$ cat config.mk
export PLATFORM = asap7
export DESIGN_NAME = boot_loader
export DESIGN_NICKNAME = d
export VERILOG_FILES = /design/src/rtl/boot_pkg.sv /design/src/rtl/boot_assembler.sv /design/src/rtl/boot_loader.sv
export SDC_FILE = /design/constraint.sdc
export NUM_CORES = 1
export LEC_CHECK = 0
export ABC_AREA = 1
export BUFFER_PORTS_ARGS = -buffer_cell BUFx2_ASAP7_75t_R
export CORE_ASPECT_RATIO = 1.1
export CORE_MARGIN = 2
export CORE_UTILIZATION = 55
export CORNER = BC
export CTS_BUF_LIST = BUFx2_ASAP7_75t_R BUFx4_ASAP7_75t_R BUFx8_ASAP7_75t_R
export CTS_CLUSTER_SIZE = 24
export DETAILED_ROUTE_END_ITERATION = 16
export PLACE_DENSITY = 0.79
export SETUP_SLACK_MARGIN = 30.0
export SLEW_MARGIN = 5
export SYNTH_ARGS = -nofsm -noshare
export SYNTH_HDL_FRONTEND = slang
export SYNTH_SLANG_ARGS = --single-unit
$ cat constraint.sdc
# times in ps, capacitances in fF
create_clock -name clock -period 220 [get_ports clock]
set_clock_uncertainty 15 [all_clocks]
set_input_delay 44 -clock clock [delete_from_list [all_inputs] [get_ports clock]]
set_output_delay 44 -clock clock [all_outputs]
set_load 2 [all_outputs]
$ cat src/rtl/boot_pkg.sv
// ============================================================================
// Module : boot_pkg
// Brief  : Shared state encoding and constants for the serial boot loader.
// Rev    : 1.0 - initial release
// ============================================================================
`default_nettype none

package boot_pkg;

  typedef enum logic [2:0] {
    IDLE   = 3'd0,
    CNT_HI = 3'd1,
    CNT_LO = 3'd2,
    DATA   = 3'd3,
    CHK    = 3'd4,
    RUN    = 3'd5,
    ERROR  = 3'd6
  } boot_state_e;

  localparam logic [7:0] SYNC_BYTE_DEFAULT = 8'hA5;
  localparam int         DATA_W_DEFAULT    = 32;
  localparam int         BYTES_PER_WORD    = DATA_W_DEFAULT / 8;

  function automatic int bytes_per_word(input int data_w);
    return data_w / 8;
  endfunction

endpackage

`default_nettype wire

$ cat src/rtl/boot_assembler.sv
// ============================================================================
// Module : boot_assembler
// Brief  : Byte-to-word shift register with byte index and running XOR sum.
// Rev    : 1.0 - initial release
// ============================================================================
`default_nettype none

module boot_assembler
  import boot_pkg::*;
#(
  parameter int unsigned DATA_W = DATA_W_DEFAULT
) (
  input  logic              clock,
  input  logic              reset_n,
  input  logic [7:0]        byte_i,
  input  logic              valid_i,
  input  logic              clear_i,
  output logic [DATA_W-1:0] word_o,
  output logic              wordValid_o,
  output logic [7:0]        sum_o
);

  localparam int BPW   = bytes_per_word(int'(DATA_W));
  localparam int IDX_W = (BPW > 1) ? $clog2(BPW) : 1;
  localparam logic [IDX_W-1:0] LAST_IDX = IDX_W'(BPW - 1);

  logic [DATA_W-1:0] word_q;
  logic [IDX_W-1:0]  idx_q;
  logic [7:0]        sum_q;
  logic              wordValid_q;

  // Bytes arrive MSB first, so each new byte shifts in at the bottom.
  always_ff @(posedge clock or negedge reset_n) begin
    if (!reset_n) begin
      word_q      <= '0;
      idx_q       <= '0;
      sum_q       <= '0;
      wordValid_q <= 1'b0;
    end else begin
      wordValid_q <= 1'b0;
      if (clear_i) begin
        word_q <= '0;
        idx_q  <= '0;
        sum_q  <= '0;
      end else if (valid_i) begin
        word_q      <= (word_q << 8) | DATA_W'(byte_i);
        sum_q       <= sum_q ^ byte_i;
        wordValid_q <= (idx_q == LAST_IDX);
        idx_q       <= (idx_q == LAST_IDX) ? '0 : idx_q + IDX_W'(1);
      end
    end
  end

  assign word_o      = word_q;
  assign wordValid_o = wordValid_q;
  assign sum_o       = sum_q;

endmodule

`default_nettype wire

$ cat src/rtl/boot_loader.sv
// ============================================================================
// Module : boot_loader
// Brief  : Holds the CPU, loads a framed image from RS232 into IM, then
//          releases it. Optional idle/stall timeout under BOOT_TIMEOUT_EN.
// Rev    : 1.0 - initial release
// ============================================================================
`default_nettype none

module boot_loader
  import boot_pkg::*;
#(
  parameter int unsigned ADDR_W         = 11,
  parameter int unsigned DATA_W         = 32,
  parameter int unsigned BASE_ADDR      = 0,
  parameter logic [7:0]  SYNC_BYTE      = SYNC_BYTE_DEFAULT,
  parameter int unsigned TIMEOUT_CYCLES = 40000000
) (
  input  logic              clock,
  input  logic              reset_n,
  input  logic              charReady,
  input  logic [7:0]        RXchar,
  output logic              readRX,
  output logic              imWe,
  output logic [ADDR_W-1:0] imAddr,
  output logic [DATA_W-1:0] imData,
  output logic              cpuHold,
  output logic              done,
  output logic              error
);

  localparam logic [ADDR_W-1:0] BASE_A    = ADDR_W'(BASE_ADDR);
  localparam logic [16:0]       MAX_WORDS = 17'(1) << ADDR_W;

  boot_state_e       state_q;
  logic              readRX_q;
  logic              readRX_d;
  logic              cpuHold_q;
  logic              done_q;
  logic              error_q;
  logic [ADDR_W-1:0] imAddr_q;
  logic [7:0]        cntHi_q;
  logic [15:0]       words_q;

  logic [15:0]       w_count;
  logic [DATA_W-1:0] w_word;
  logic              w_wordValid;
  logic [7:0]        w_sum;
  logic              w_tmo;

  assign w_count = {cntHi_q, RXchar};

  boot_assembler #(
    .DATA_W (DATA_W)
  ) u_asm (
    .clock       (clock),
    .reset_n     (reset_n),
    .byte_i      (RXchar),
    .valid_i     (readRX_q && (state_q == DATA)),
    .clear_i     (readRX_q && (state_q == CNT_LO)),
    .word_o      (w_word),
    .wordValid_o (w_wordValid),
    .sum_o       (w_sum)
  );

`ifdef BOOT_TIMEOUT_EN
  localparam int unsigned TMR_W = $clog2(TIMEOUT_CYCLES + 1);

  logic [TMR_W-1:0] tmr_q;

  assign w_tmo = !readRX_q && (state_q != RUN) && (state_q != ERROR) &&
                 (tmr_q == TMR_W'(TIMEOUT_CYCLES - 1));

  always_ff @(posedge clock or negedge reset_n) begin
    if (!reset_n) begin
      tmr_q <= '0;
    end else if (readRX_q || w_tmo || (state_q == RUN) || (state_q == ERROR)) begin
      tmr_q <= '0;
    end else begin
      tmr_q <= tmr_q + TMR_W'(1);
    end
  end
`else
  logic w_unused_timeout;

  assign w_tmo            = 1'b0;
  assign w_unused_timeout = ^TIMEOUT_CYCLES;
`endif

  // A pulse is never issued back to back, so charReady has a cycle to drop.
  assign readRX_d = charReady && !readRX_q && (state_q != RUN) && !w_tmo;

  always_ff @(posedge clock or negedge reset_n) begin
    if (!reset_n) begin
      state_q   <= IDLE;
      readRX_q  <= 1'b0;
      cpuHold_q <= 1'b1;
      done_q    <= 1'b0;
      error_q   <= 1'b0;
      imAddr_q  <= BASE_A;
      cntHi_q   <= '0;
      words_q   <= '0;
    end else begin
      readRX_q <= readRX_d;
      if (w_wordValid) begin
        imAddr_q <= imAddr_q + ADDR_W'(1);
      end

      unique case (state_q)
        IDLE: begin
          if (readRX_q && (RXchar == SYNC_BYTE)) begin
            state_q <= CNT_HI;
          end
        end
        CNT_HI: begin
          if (readRX_q) begin
            cntHi_q <= RXchar;
            state_q <= CNT_LO;
          end
        end
        CNT_LO: begin
          if (readRX_q) begin
            if (w_count == 16'd0) begin
              state_q <= CHK;
            end else if ({1'b0, w_count} > MAX_WORDS) begin
              state_q <= ERROR;
              error_q <= 1'b1;
            end else begin
              state_q  <= DATA;
              words_q  <= w_count;
              imAddr_q <= BASE_A;
            end
          end
        end
        DATA: begin
          if (w_wordValid) begin
            words_q <= words_q - 16'd1;
            if (words_q == 16'd1) begin
              state_q <= CHK;
            end
          end
        end
        CHK: begin
          if (readRX_q) begin
            if (RXchar == w_sum) begin
              state_q   <= RUN;
              cpuHold_q <= 1'b0;
              done_q    <= 1'b1;
            end else begin
              state_q <= ERROR;
              error_q <= 1'b1;
            end
          end
        end
        RUN: begin
          state_q <= RUN;
        end
        ERROR: begin
          if (readRX_q && (RXchar == SYNC_BYTE)) begin
            state_q <= CNT_HI;
            error_q <= 1'b0;
          end
        end
        default: begin
          state_q <= IDLE;
        end
      endcase

      // Timeout never coincides with a consumed byte, so it cannot race the case above.
      if (w_tmo) begin
        if (state_q == IDLE) begin
          state_q   <= RUN;
          cpuHold_q <= 1'b0;
          done_q    <= 1'b1;
          error_q   <= 1'b0;
        end else begin
          state_q <= ERROR;
          error_q <= 1'b1;
        end
      end
    end
  end

  assign readRX  = readRX_q;
  assign imWe    = w_wordValid;
  assign imAddr  = imAddr_q;
  assign imData  = w_word;
  assign cpuHold = cpuHold_q;
  assign done    = done_q;
  assign error   = error_q;

endmodule

`default_nettype wire

After elaboration in Yosys (flattened, before gate mapping)

Cells that the tools add are included.

Logic and storage cells: 93
Latch bits: 0
Memories kept: 0
Bits in registers: 85
RAM bits: 0
ROM bits: 0

$add $sub $neg: 3
Shifts and indexed selects: 0
Div/mod/pow operators: 0
Mux-type cells: 36
Eq/ne operators: 22
Bitwise gates (word level): 2
$lt $le $gt $ge: 1
Multipliers: 0
Reduce and logical (&&, ||, !) cells: 17

Operators by type and width:

| kind                    | count |
|---|---|
| $mux W16                | 4 |
| $mux W32                | 2 |
| $mux W11                | 5 |
| $or A32 B8 Y32          | 1 |
| $pmux W16 S2            | 1 |
| $mux W3                 | 8 |
| $pmux W3 S6             | 1 |
| $eq A16 B1 Y1 const B   | 1 |
| $gt A16 B12 Y1 const B  | 1 |
| $logic_not A16 Y1       | 1 |
| $mux W8                 | 2 |
| $sub A16 B1 Y16 const B | 1 |
| $ne A2 B2 Y1 const B    | 7 |
| $add A11 B1 Y11 const B | 1 |
| $eq A3 B3 Y1 const B    | 3 |
| $eq A8 B8 Y1            | 1 |
| $eq A8 B8 Y1 const B    | 1 |
| $mux W1                 | 8 |
| $mux W2                 | 4 |
| $ne A2 B1 Y1 const B    | 4 |
| $xor A8 B8 Y8           | 1 |
| $reduce_and A7 Y1       | 1 |
| $eq A3 B2 Y1 const B    | 2 |
| $reduce_and A6 Y1       | 1 |
| 14 further kinds        | 19 |

Longest topological paths before layout

Gate-level depths: netlist of run 1.

Depth after elaboration: 6
Depth in mapped cells: 11
Mapped depth without buffers: 9

Modules after synthesis

From an unflattened synthesis of run 1, not the netlist that was laid out.

Cell total of the unflattened synthesis: 543
Area, all modules: 75.014 um2

Modules (own cells, without submodules):

| module         | instances | area each (um2) | cells each |
|---|---|---|---|
| boot_loader    | 1         | 46.802          | 373 |
| boot_assembler | 1         | 28.212          | 170 |

Worst setup path after synthesis of run 1

OpenSTA, ideal clock, no wires.

Path type: flip-flop to flip-flop
From: reg state_q[2]
To: reg words_q[2]
Data arrival time: 191.6 ps
Path slack: -1.5 ps
Library setup time: 14.9 ps
Cell stages (with the launch flop): 10
Clock period less this slack: 221.5 ps
Cells stage by stage: DFFASRHQNx1 > INVx2 > NOR2x2 > AND3x2 > INVx1 > OAI21x1 > NAND2x2 > BUFx12f > NAND2x2 > NAND2x2

Cells in the longest elaborated chain, start to end: 3

Ends and longest elaborated chain:

| element                                               | RTL line           | text |
|---|---|---|
| start: declaration                                    | boot_loader.sv:34  | `boot_state_e state_q;` |
| start signal: assignment                              | boot_loader.sv:94  | `state_q <= IDLE;` |
| start signal: assignment                              | boot_loader.sv:111 | `state_q <= CNT_HI;` |
| start signal: assignment                              | boot_loader.sv:117 | `state_q <= CNT_LO;` |
| $eq A3 B2 Y1                                          | boot_loader.sv:108 | `unique case (state_q)` |
| $ne A2 B2 Y1 (no source line) (tied with other cells) | -                  |  |
| $reduce_and A5 Y1 (no source line)                    | -                  |  |
| end signal: assignment                                | boot_loader.sv:129 | `words_q <= w_count;` |
| end signal: assignment                                | boot_loader.sv:136 | `words_q <= words_q - 16'd1;` |
| end: declaration                                      | boot_loader.sv:42  | `logic [15:0] words_q;` |

Parallel ways exist; a longest one is shown, timed or not.
A chain may end at the register's enable or synchronous reset.

Worst setup path after layout of run 1

From: reg cntHi_q[6]
To: reg words_q[7]

Cells in the longest elaborated chain, start to end: 3

Ends and longest elaborated chain:

| element                                                    | RTL line                               | text |
|---|---|---|
| start: declaration                                         | boot_loader.sv:41                      | `logic [7:0] cntHi_q;` |
| start signal: assignment                                   | boot_loader.sv:116                     | `cntHi_q <= RXchar;` |
| $gt A16 B12 Y1 / $logic_not A16 Y1 (equally long branches) | boot_loader.sv:124, boot_loader.sv:122 |  |
| $ne A2 B2 Y1 (no source line)                              | -                                      |  |
| $reduce_and A5 Y1 (no source line) (*)                     | -                                      |  |

Mark *: on every way between the ends. The rest lies on a longest branch, timed or not.

==> results.toml, run 1 <==
[run_status]
status = "complete, no violations"

[clocking]
insertion_delay_ps = 52
path_clk_slew_ps = 25
clockRootBuffer = "BUFx4"
cts_tree = "done"
cts-buffers-inserted = 9
cts_max_level = 3
clock_path_buffers = 2
cts.sinks = 85

[worst_setup_path]
crit_type = "reg2reg"
arrival_ps = 234
r2r-end = "words_q[7]"
timing.rr.start = "cntHi_q[6]"
end_kind = "register"
rr_worst_depth = 8
critPathLaunchType = "register"
worst-path-max-fanout = 12
r2r_setup_slack_ps = 7
required_ps = 241

[job]
maxCapViolations = 0

[sta]
setup_viol = 0
finalSetupTns_ps = 0
hold_viol = 0
slew_viol_final = 0
max_freq_mhz = 4700
worst_slack_ps = 7.16
tightestPinTransition_ps = 59.7
fin_crit_sh = 0.967
rsz0062_at_grt = "yes"
slew_headroom = 0.813
fin_crit_ps = 213

[synthesis]
synth_top_area_cell = "DFFASRHQNx1"
syn_avg_cell_area_um2 = 0.145
yosysUniqueCellTypes = 34
synthTopCellsByArea = "DFFASRHQNx1 44%, NAND2x1 6.7%, AO22x1 5.5%"
syn-instance-count = 510
synth_seq_area_share = 0.435
syn_area_um2 = 74.0
synth_seq_cells = 85
synth_warnings = 1
synth_top_area_frac = 0.435

[finish]
multiInputGateArea_um2 = 37.6
final_common_cell = "BUFx3"
antenna_cells = 0
area_growth_pct = 35.4
fillers = 507
layout_common_cells = "102 x BUFx3, 85 x DFFASRHQNx1, 85 x TIEHIx1"
regArea_um2 = 32.2
drive_gt1_frac = 0.426
final_nets = 785
stdcell_count = 867

[grt]
grt_max_degree = 33
grt_overflow = 0
grt_pass1_vias = 5089
grt_pass1_wl_mm = 2.54
track_usage = 0.0790

[detailed_routing]
firstDrtPassIters = 3
drtIter0Drc = 140
routedWlPerCell_um = 1.98
wirelength_mm = 1.72
viasPerCell = 6.56
final_antenna_net_count = 0
drcViolationCount = 0
vias = 5689

[power_and_ir_drop]
power_density_nw_per_um2 = 33800
power.leakage_uw = 0.0578
peakVddDrop_v = 0.0143

[floorplan]
ios = 59
die_w_um = 15.1
dieHeight_um = 16.2
die-area_um2 = 243
start_util = 0.568
core_area_um2 = 130
rows = 44

[placement]
place_ws_ps = 0.0528
port_buffers = 58
place_inst = 766
dp_hpwl_mm = 1.16
routabilityCongestion = 0.581

[worst_hold_path]
hold_class = "in2async"
-- area by class of cell --
class,count,area share
tie,85,0.0371
timing repair buffer,189,0.171
sequential,85,0.322
tap,88,0.0256
multi-input combinational,316,0.375
clock inverter,7,0.0189
clock buffer,9,0.00916
inverter,88,0.0418
-- per-layer routing --
layer	global-route usage	wire length (um)
M2	0.170	576
M4	0.0194	173
M7	0	0
M5	0.0189	56
M3	0.173	913
M6	0	0
-- state kept, by name, summed over array words and instances, names as in the netlist --
| register | flops |
|---|---|
| cntHi_q | 8 |
| cpuHold | 1 |
| error | 1 |
| u_asm.idx_q | 2 |
| imAddr | 11 |
| state_q | 3 |
| done | 1 |
| u_asm.wordValid_o | 1 |
| words_q | 16 |
| readRX | 1 |
| u_asm.word_o | 32 |
| u_asm.sum_o | 8 |
-- worst max-delay path by stage --
stage	from	end	slack, ps
2_1_floorplan	state_q[2]	words_q[2]	-0.4
3_5_place_dp	RXchar[7]	imAddr[7]	0.05
6_report	cntHi_q[6]	words_q[7]	7
5_1_grt	cntHi_q[4]	words_q[5]	2
3_3_place_gp	RXchar[7]	imAddr[8]	2
4_1_cts	cntHi_q[6]	words_q[5]	9
-- what timing repair did --
| action | in CTS | in global routing |
|---|---|---|
| pin swaps | 16 | 39 |
| hold endpoints to repair | 24 | 0 |
| resized for setup | 20 | 64 |
| setup buffers | 30 | 38 |
| gates cloned | 3 | 4 |
| endpoints found under the setup margin | 77 | 83 |
| hold buffers | 10 | 0 |
-- logic make-up (layout without fill, tap and decap cells) --
group                     count (synthesis)  after routing  share of synthesized area
AOI/OAI and AO/OA                       119            119                      0.189
xor gates and xnor gates                 23             23                     0.0498
other                                     1             85                   0.000591
buffers and inverters                   109            293                     0.0822
DFF                                      85             85                      0.435
and+or+nand+nor                         173            174                      0.243
-- critical path: stages (launching register included) --
cell         delay, ps
DFFASRHQNx1         48
NAND2x1             14
NOR2x1              17
NAND2x2             18
NOR3x2              15
OAI21x1             18
BUFx6f              22
NAND3x1             13
NAND2x2             11
-- stage by stage --
step	area, um^2	hold slack (ps)	total power [uW]	utilization
final	100	5.28	3380	0.770
after global routing	100	3.96	3490	0.770
after CTS	94.5	5.68	3140	0.725
after detailed placement	87.3	23.3	2620	0.671
after global placement	87.3	22.5	2590	0.671
after floorplan	78.0	3.21	2260	-
-- report_power, final --
part           switching, uW  internal (uW)
Sequential               160            846
Clock                    259            134
Combinational           1020            965
-- cells in the mapped netlist --
cell type / instances
DFFASRHQNx1: 85
INVx1: 81
NAND2x1: 57
NOR2x1: 40
AO22x1: 31
OAI21x1: 23
AOI21x1: 22
XOR2x2: 22
AND3x1: 18
AO21x1: 18
NAND3x1: 18
NAND2x2: 14
AND2x2: 13
BUFx2: 11
OA21x2: 11
OAI22x1: 10
NOR2x2: 5
BUFx3: 4
INVx2: 4
BUFx6f: 3
INVx3: 3
AND4x1: 2
AO32x1: 2
AOI22x1: 2
NOR3x1: 2
AND3x2: 1
BUFx12f: 1
BUFx4f: 1
BUFx5: 1
NOR3x2: 1
OR2x2: 1
OR5x1: 1
TIEHIx1: 1
XNOR2x2: 1
(Power assumes the default switching activity.)
==> run 2: changes to the inputs <==
Settings changed: SETUP_SLACK_MARGIN 30.0 to 50.0, TNS_END_PERCENT from default to 30.
==> run 2 against run 1 <==
Core utilization down 3.2 points. Power down 4.6%. Sequential share of layout area increased by 1.4 points. Design area is 4.1% lower. Sequential cell count is the same. Sequential power hardly changed. Critical path type unchanged. Critical endpoint is now words_q[5]. Largest power group unchanged. Highest routed layer unchanged.
==> results.toml, run 2 (synthesized netlist as in run 1, its figures left out) <==
[grt]
grt_pass1_wl_mm = 2.58
track_usage = 0.0805
grt_max_degree = 37
grt_pass1_vias = 5127
grt_overflow = 0

[worst_setup_path]
r2r_setup_slack_ps = 3
end_kind = "register"
crit_type = "reg2reg"
r2r-end = "words_q[5]"
rr_worst_depth = 8
required_ps = 242
critPathLaunchType = "register"
worst-path-max-fanout = 8
timing.rr.start = "cntHi_q[6]"
arrival_ps = 238

[sta]
max_freq_mhz = 4620
rsz0062_at_grt = "yes"
worst_slack_ps = 3.36
fin_crit_ps = 217
slew_headroom = 0.817
tightestPinTransition_ps = 58.5
hold_viol = 0
setup_viol = 0
fin_crit_sh = 0.985
slew_viol_final = 0

[clocking]
clock_path_buffers = 2
cts_tree = "done"
cts-buffers-inserted = 9
clockRootBuffer = "BUFx4"
path_clk_slew_ps = 24
insertion_delay_ps = 51
cts.sinks = 85
cts_max_level = 3

[detailed_routing]
wirelength_mm = 1.63
vias = 5480
firstDrtPassIters = 3
drcViolationCount = 0
viasPerCell = 6.53
drtIter0Drc = 119
final_antenna_net_count = 0
routedWlPerCell_um = 1.94

[finish]
antenna_cells = 0
drive_gt1_frac = 0.368
area_growth_pct = 29.8
multiInputGateArea_um2 = 36.8
regArea_um2 = 32.2
layout_common_cells = "86 x BUFx3, 85 x DFFASRHQNx1, 85 x TIEHIx1"
largest_reg_flops = 32
final_common_cell = "BUFx3"
fillers = 597
final_nets = 757
stdcell_count = 839

[worst_hold_path]
hold_end = "u_asm.sum_o[0]"
hp-start = "RXchar[0]"
min_path_cells = 3
hold_class = "in2reg"

[power_and_ir_drop]
power_density_nw_per_um2 = 33600
power.internal_uw = 1840
sw_frac_of_total = 0.431
pwr-share-clk = 0.121
p_comb_frac = 0.565
power.leakage_uw = 0.0522
switching_power_uw = 1390
peakVddDrop_v = 0.0157
p_seq_frac = 0.313

[job]
maxCapViolations = 0

[placement]
routabilityCongestion = 0.559
place_ws_ps = 1.56
place_inst = 766
port_buffers = 58
dp_hpwl_mm = 1.14

[floorplan]
rows = 44
die-area_um2 = 243
ios = 59
dieHeight_um = 16.2
die_w_um = 15.1
start_util = 0.568
core_area_um2 = 130

[run_status]
status = "complete, no violations"
## run 2: cell count changes in the layout (fill, tap and decap cells not counted), sizes merged
cell / previous run / this run
INV: 90 / 91
BUF: 198 / 170
CKINVDC: 5 / 4
## run 2: layout make-up
type                            instances  area share
Multi-Input combinational cell        316       0.383
Sequential cell                        85       0.335
Timing Repair Buffer                  161       0.146
Inverter                               88      0.0436
Tie cell                               85      0.0387
Tap cell                               88      0.0267
Clock inverter                          7      0.0175
Clock buffer                            9     0.00956
## run 2: metal layers
layer / global-route usage / wire [um] / part of all wire / up-vias
M1: - / - / - / 2023
M2: 0.177 / 558 / 0.34 / 3040
M3: 0.169 / 849 / 0.52 / 372
M4: 0.0218 / 162 / 0.099 / 45
M5: 0.0229 / 57 / 0.035 / 0
M6: 0 / 0 / 0 / 0
M7: 0 / 0 / 0 / -
## run 2: worst max-delay path, stage by stage, from the launching register on
cell         delay, ps
DFFASRHQNx1         49
NAND2x1             15
NOR2x1              17
AND2x2              23
AOI21x1             13
OAI21x1             17
BUFx6f              21
AO21x1              21
NAND2x2              8
## run 2: worst max-delay path by stage
stage	start	endpoint	slack [ps]	cells past startpoint
floorplan	state_q[2]	words_q[2]	-0.4	9
global placement	RXchar[7]	imAddr[8]	3	11
global route	cntHi_q[7]	words_q[6]	0.1	9
finish	cntHi_q[6]	words_q[5]	3	8
CTS	cntHi_q[7]	words_q[6]	7	9
detailed placement	RXchar[7]	imAddr[8]	2	11
## run 2: repair_timing
action / 4_1_cts / 5_1_grt
hold endpoints to repair: 23 / 0
hold buffers: 10 / 0
gates resized for setup: 25 / 14
cloned: 2 / 1
pin swaps: 22 / 24
setup buffers: 34 / 10
setup endpoints to repair: 132 / 131
## run 2: power groups by stage
stage / combinational, uW / clock, uW / sequential, uW
6_report: 1820 / 392 / 1010
5_1_grt: 1900 / 413 / 1020
4_1_cts: 1770 / 393 / 1010
3_5_place_dp: 1560 / 0 / 1040
3_3_place_gp: 1550 / 0 / 1030
2_1_floorplan: 1220 / 0 / 1040
## run 2: metrics by stage
step / utilization / instance area [um^2] / hold slack, ps / setup TNS (ps) / power, uW
after floorplan: - / 77.9 / 3.21 / -1.41 / 2260
after global placement: 0.670 / 87.3 / 22.4 / 0 / 2580
after detailed placement: 0.670 / 87.3 / 22.3 / 0 / 2600
after CTS: 0.726 / 94.6 / 3.74 / 0 / 3170
after global routing: 0.738 / 96.1 / 2.58 / 0 / 3340
final: 0.738 / 96.1 / 4.21 / 0 / 3230
==> run 3: changes to the inputs <==
Settings changed: ABC_AREA 1 to default, GPL_TIMING_DRIVEN from default to 1.
==> run 3 against run 2 <==
The flow now finishes with violations (setup timing). Combinational power shrank 12%. Core utilization rose by 4.8 points. Sequential cell count is the same. Cell count fell by 3.1%. Worst hold slack about the same. Synthesized cell count fell by 7.5%. Critical path depth is 2 lower. Critical path type unchanged. Critical endpoint is now imAddr[10].
==> results.toml, run 3 <==
[run_status]
status = "finished, violations left"
violations = "setup timing"

[detailed_routing]
vias = 5762
wl_m4_um = 211
drcViolationCount = 0
firstDrtPassIters = 4
routedWlPerCell_um = 2.15
drtIter0Drc = 122
viasPerCell = 7.09
drt-m2-wl_um = 552
wl_m3_um = 912
wirelength_mm = 1.75
final_antenna_net_count = 0

[worst_setup_path]
r2r_setup_slack_ps = -8
arrival_ps = 251
critPathLaunchType = "register"
worst-path-max-fanout = 4
end_kind = "register"
required_ps = 243
crit_type = "reg2reg"

[clocking]
clockRootBuffer = "BUFx4"
cts-buffers-inserted = 9
cts.sinks = 85
cts_tree = "done"
clock_path_buffers = 2
cts_max_level = 3
insertion_delay_ps = 51
path_clk_slew_ps = 23

[finish]
drive_gt1_frac = 0.425
area_growth_pct = 37.1
layout_common_cells = "140 x BUFx3, 85 x DFFASRHQNx1, 85 x TIEHIx1"
fillers = 495
antenna_cells = 0
final_core_util = 0.786
stdcell_count = 813
final_common_cell = "BUFx3"
largest_reg_flops = 32
stdcell_area_um2 = 94.3
final_nets = 735

[synthesis]
syn-instance-count = 472
synthArstFlopShare = 1.00
synthTopCellsByArea = "DFFASRHQNx1 47%, OAI21x1 5.4%, OR3x1 4.8%"
yosysUniqueCellTypes = 34
synth_seq_cells = 85
post-synth-top-count-cell = "DFFASRHQNx1"
syn_avg_cell_area_um2 = 0.146
synth_commonest_cells = "85 x DFFASRHQNx1, 69 x INVx1, 38 x OR3x1"
syn_area_um2 = 68.8
synth_top_area_cell = "DFFASRHQNx1"
synth_top_area_frac = 0.468
synth_warnings = 1
synth_ff_type = "DFFASRHQNx1"
synth_seq_area_share = 0.468

[power_and_ir_drop]
peakVddDrop_v = 0.0143
power.leakage_uw = 0.0563
power_density_nw_per_um2 = 31000

[placement]
place_inst = 746
place_ws_ps = -24.6
dpl_cell_area_um2 = 84.0
routabilityCongestion = 0.574
port_buffers = 58
dp_hpwl_mm = 1.17

[floorplan]
rows = 42
core_area_um2 = 120
dieHeight_um = 15.7
ios = 59
die_w_um = 14.7
start_util = 0.573
die-area_um2 = 231

[grt]
track_usage = 0.0895
grt_overflow = 0
grt_pass1_wl_mm = 2.68
grt_max_degree = 26
grt_pass1_vias = 5157

[sta]
hold_viol = 0
worst_slack_ps = -8.01
max_freq_mhz = 4390
tightestPinTransition_ps = 94.9
slew_viol_final = 0
slew_headroom = 0.703
setup_viol = 7
rsz0062_at_grt = "yes"
fin_crit_ps = 228
fin_crit_sh = 1.04

[worst_hold_path]
hold_class = "in2reg"

[job]
maxCapViolations = 0
-- run 3: cell types whose count changed after synthesis, moves of 18 or more --
cell / delta
XOR2x2: -20
NAND2x1: -25
NAND3x1: -18
AO22x1: -22
OR3x1: +38
NOR2x1: -35
-- run 3: cells by family after synthesis --
family	Yosys count	synth area share
AND/OR/NAND/NOR	137	0.182
AO/OA/AOI/OAI	136	0.238
buffers and inverters	101	0.0831
flip-flops	85	0.468
XOR/XNOR	12	0.0280
other	1	0.000636
-- run 3: metal layers --
| layer | vias to the layer above | share of wire | GRT usage |
|---|---|---|---|
| M4 | 80 | 0.12 | 0.0192 |
| M3 | 489 | 0.52 | 0.189 |
| M5 | 2 | 0.043 | 0.0293 |
| M1 | 2032 | - | - |
| M7 | - | 0 | 0 |
| M6 | 0 | 0 | 0 |
| M2 | 3159 | 0.32 | 0.197 |
-- run 3: critical path: stages (launching register included) --
cell         delay, ps
DFFASRHQNx1         48
OR4x1               33
OR4x1               30
OR3x1               29
OR3x1               26
XNOR2x2             22
AND2x2              14
-- run 3: final cells by class --
type / count / area, um^2 / area share
tap: 84 / 2.45 / 0.0260
inverter: 69 / 3.28 / 0.0348
timing repair buffer: 187 / 17.9 / 0.190
clock buffer: 9 / 0.919 / 0.00974
sequential: 85 / 32.2 / 0.342
clock inverter: 7 / 1.57 / 0.0167
tie: 85 / 3.72 / 0.0394
multi-input combinational: 287 / 32.3 / 0.342
-- run 3: final timing paths --
kind | from | endpoint | cells past startpoint
max reg2reg | imAddr[2] | imAddr[10] | 6
min reg2reg | done | done | 1
max | imAddr[2] | imAddr[10] | 6
max in group asynchronous | reset_n | imAddr[4] | 4
min | RXchar[7] | cntHi_q[7] | 2
min in group asynchronous | reset_n | u_asm.word_o[18] | 3
-- run 3: repair_timing --
| action | CTS | global route |
|---|---|---|
| setup endpoints to repair | 132 | 132 |
| hold buffers | 3 | 1 |
| endpoints found under the hold margin | 22 | 1 |
| gates cloned | 6 | 1 |
| setup buffers | 30 | 10 |
| resized for setup | 118 | 7 |
| pin swaps | 68 | 14 |
-- run 3: report_power, final --
group / internal (uW) / switching [uW]
clock: 128 / 247
sequential: 758 / 188
combinational: 829 / 770
total: 1720 / 1210
-- run 3: stage by stage --
| step | power (uW) | hold slack (ps) | TNS (ps) |
|---|---|---|---|
| after floorplan | 1900 | 3.21 | -389 |
| after global routing | 3000 | 1.10 | -46.6 |
| final | 2920 | 4.21 | -18.0 |
| after CTS | 2880 | 0.323 | -10.6 |
| after detailed placement | 2280 | 22.3 | -676 |
| after global placement | 2260 | 22.2 | -623 |
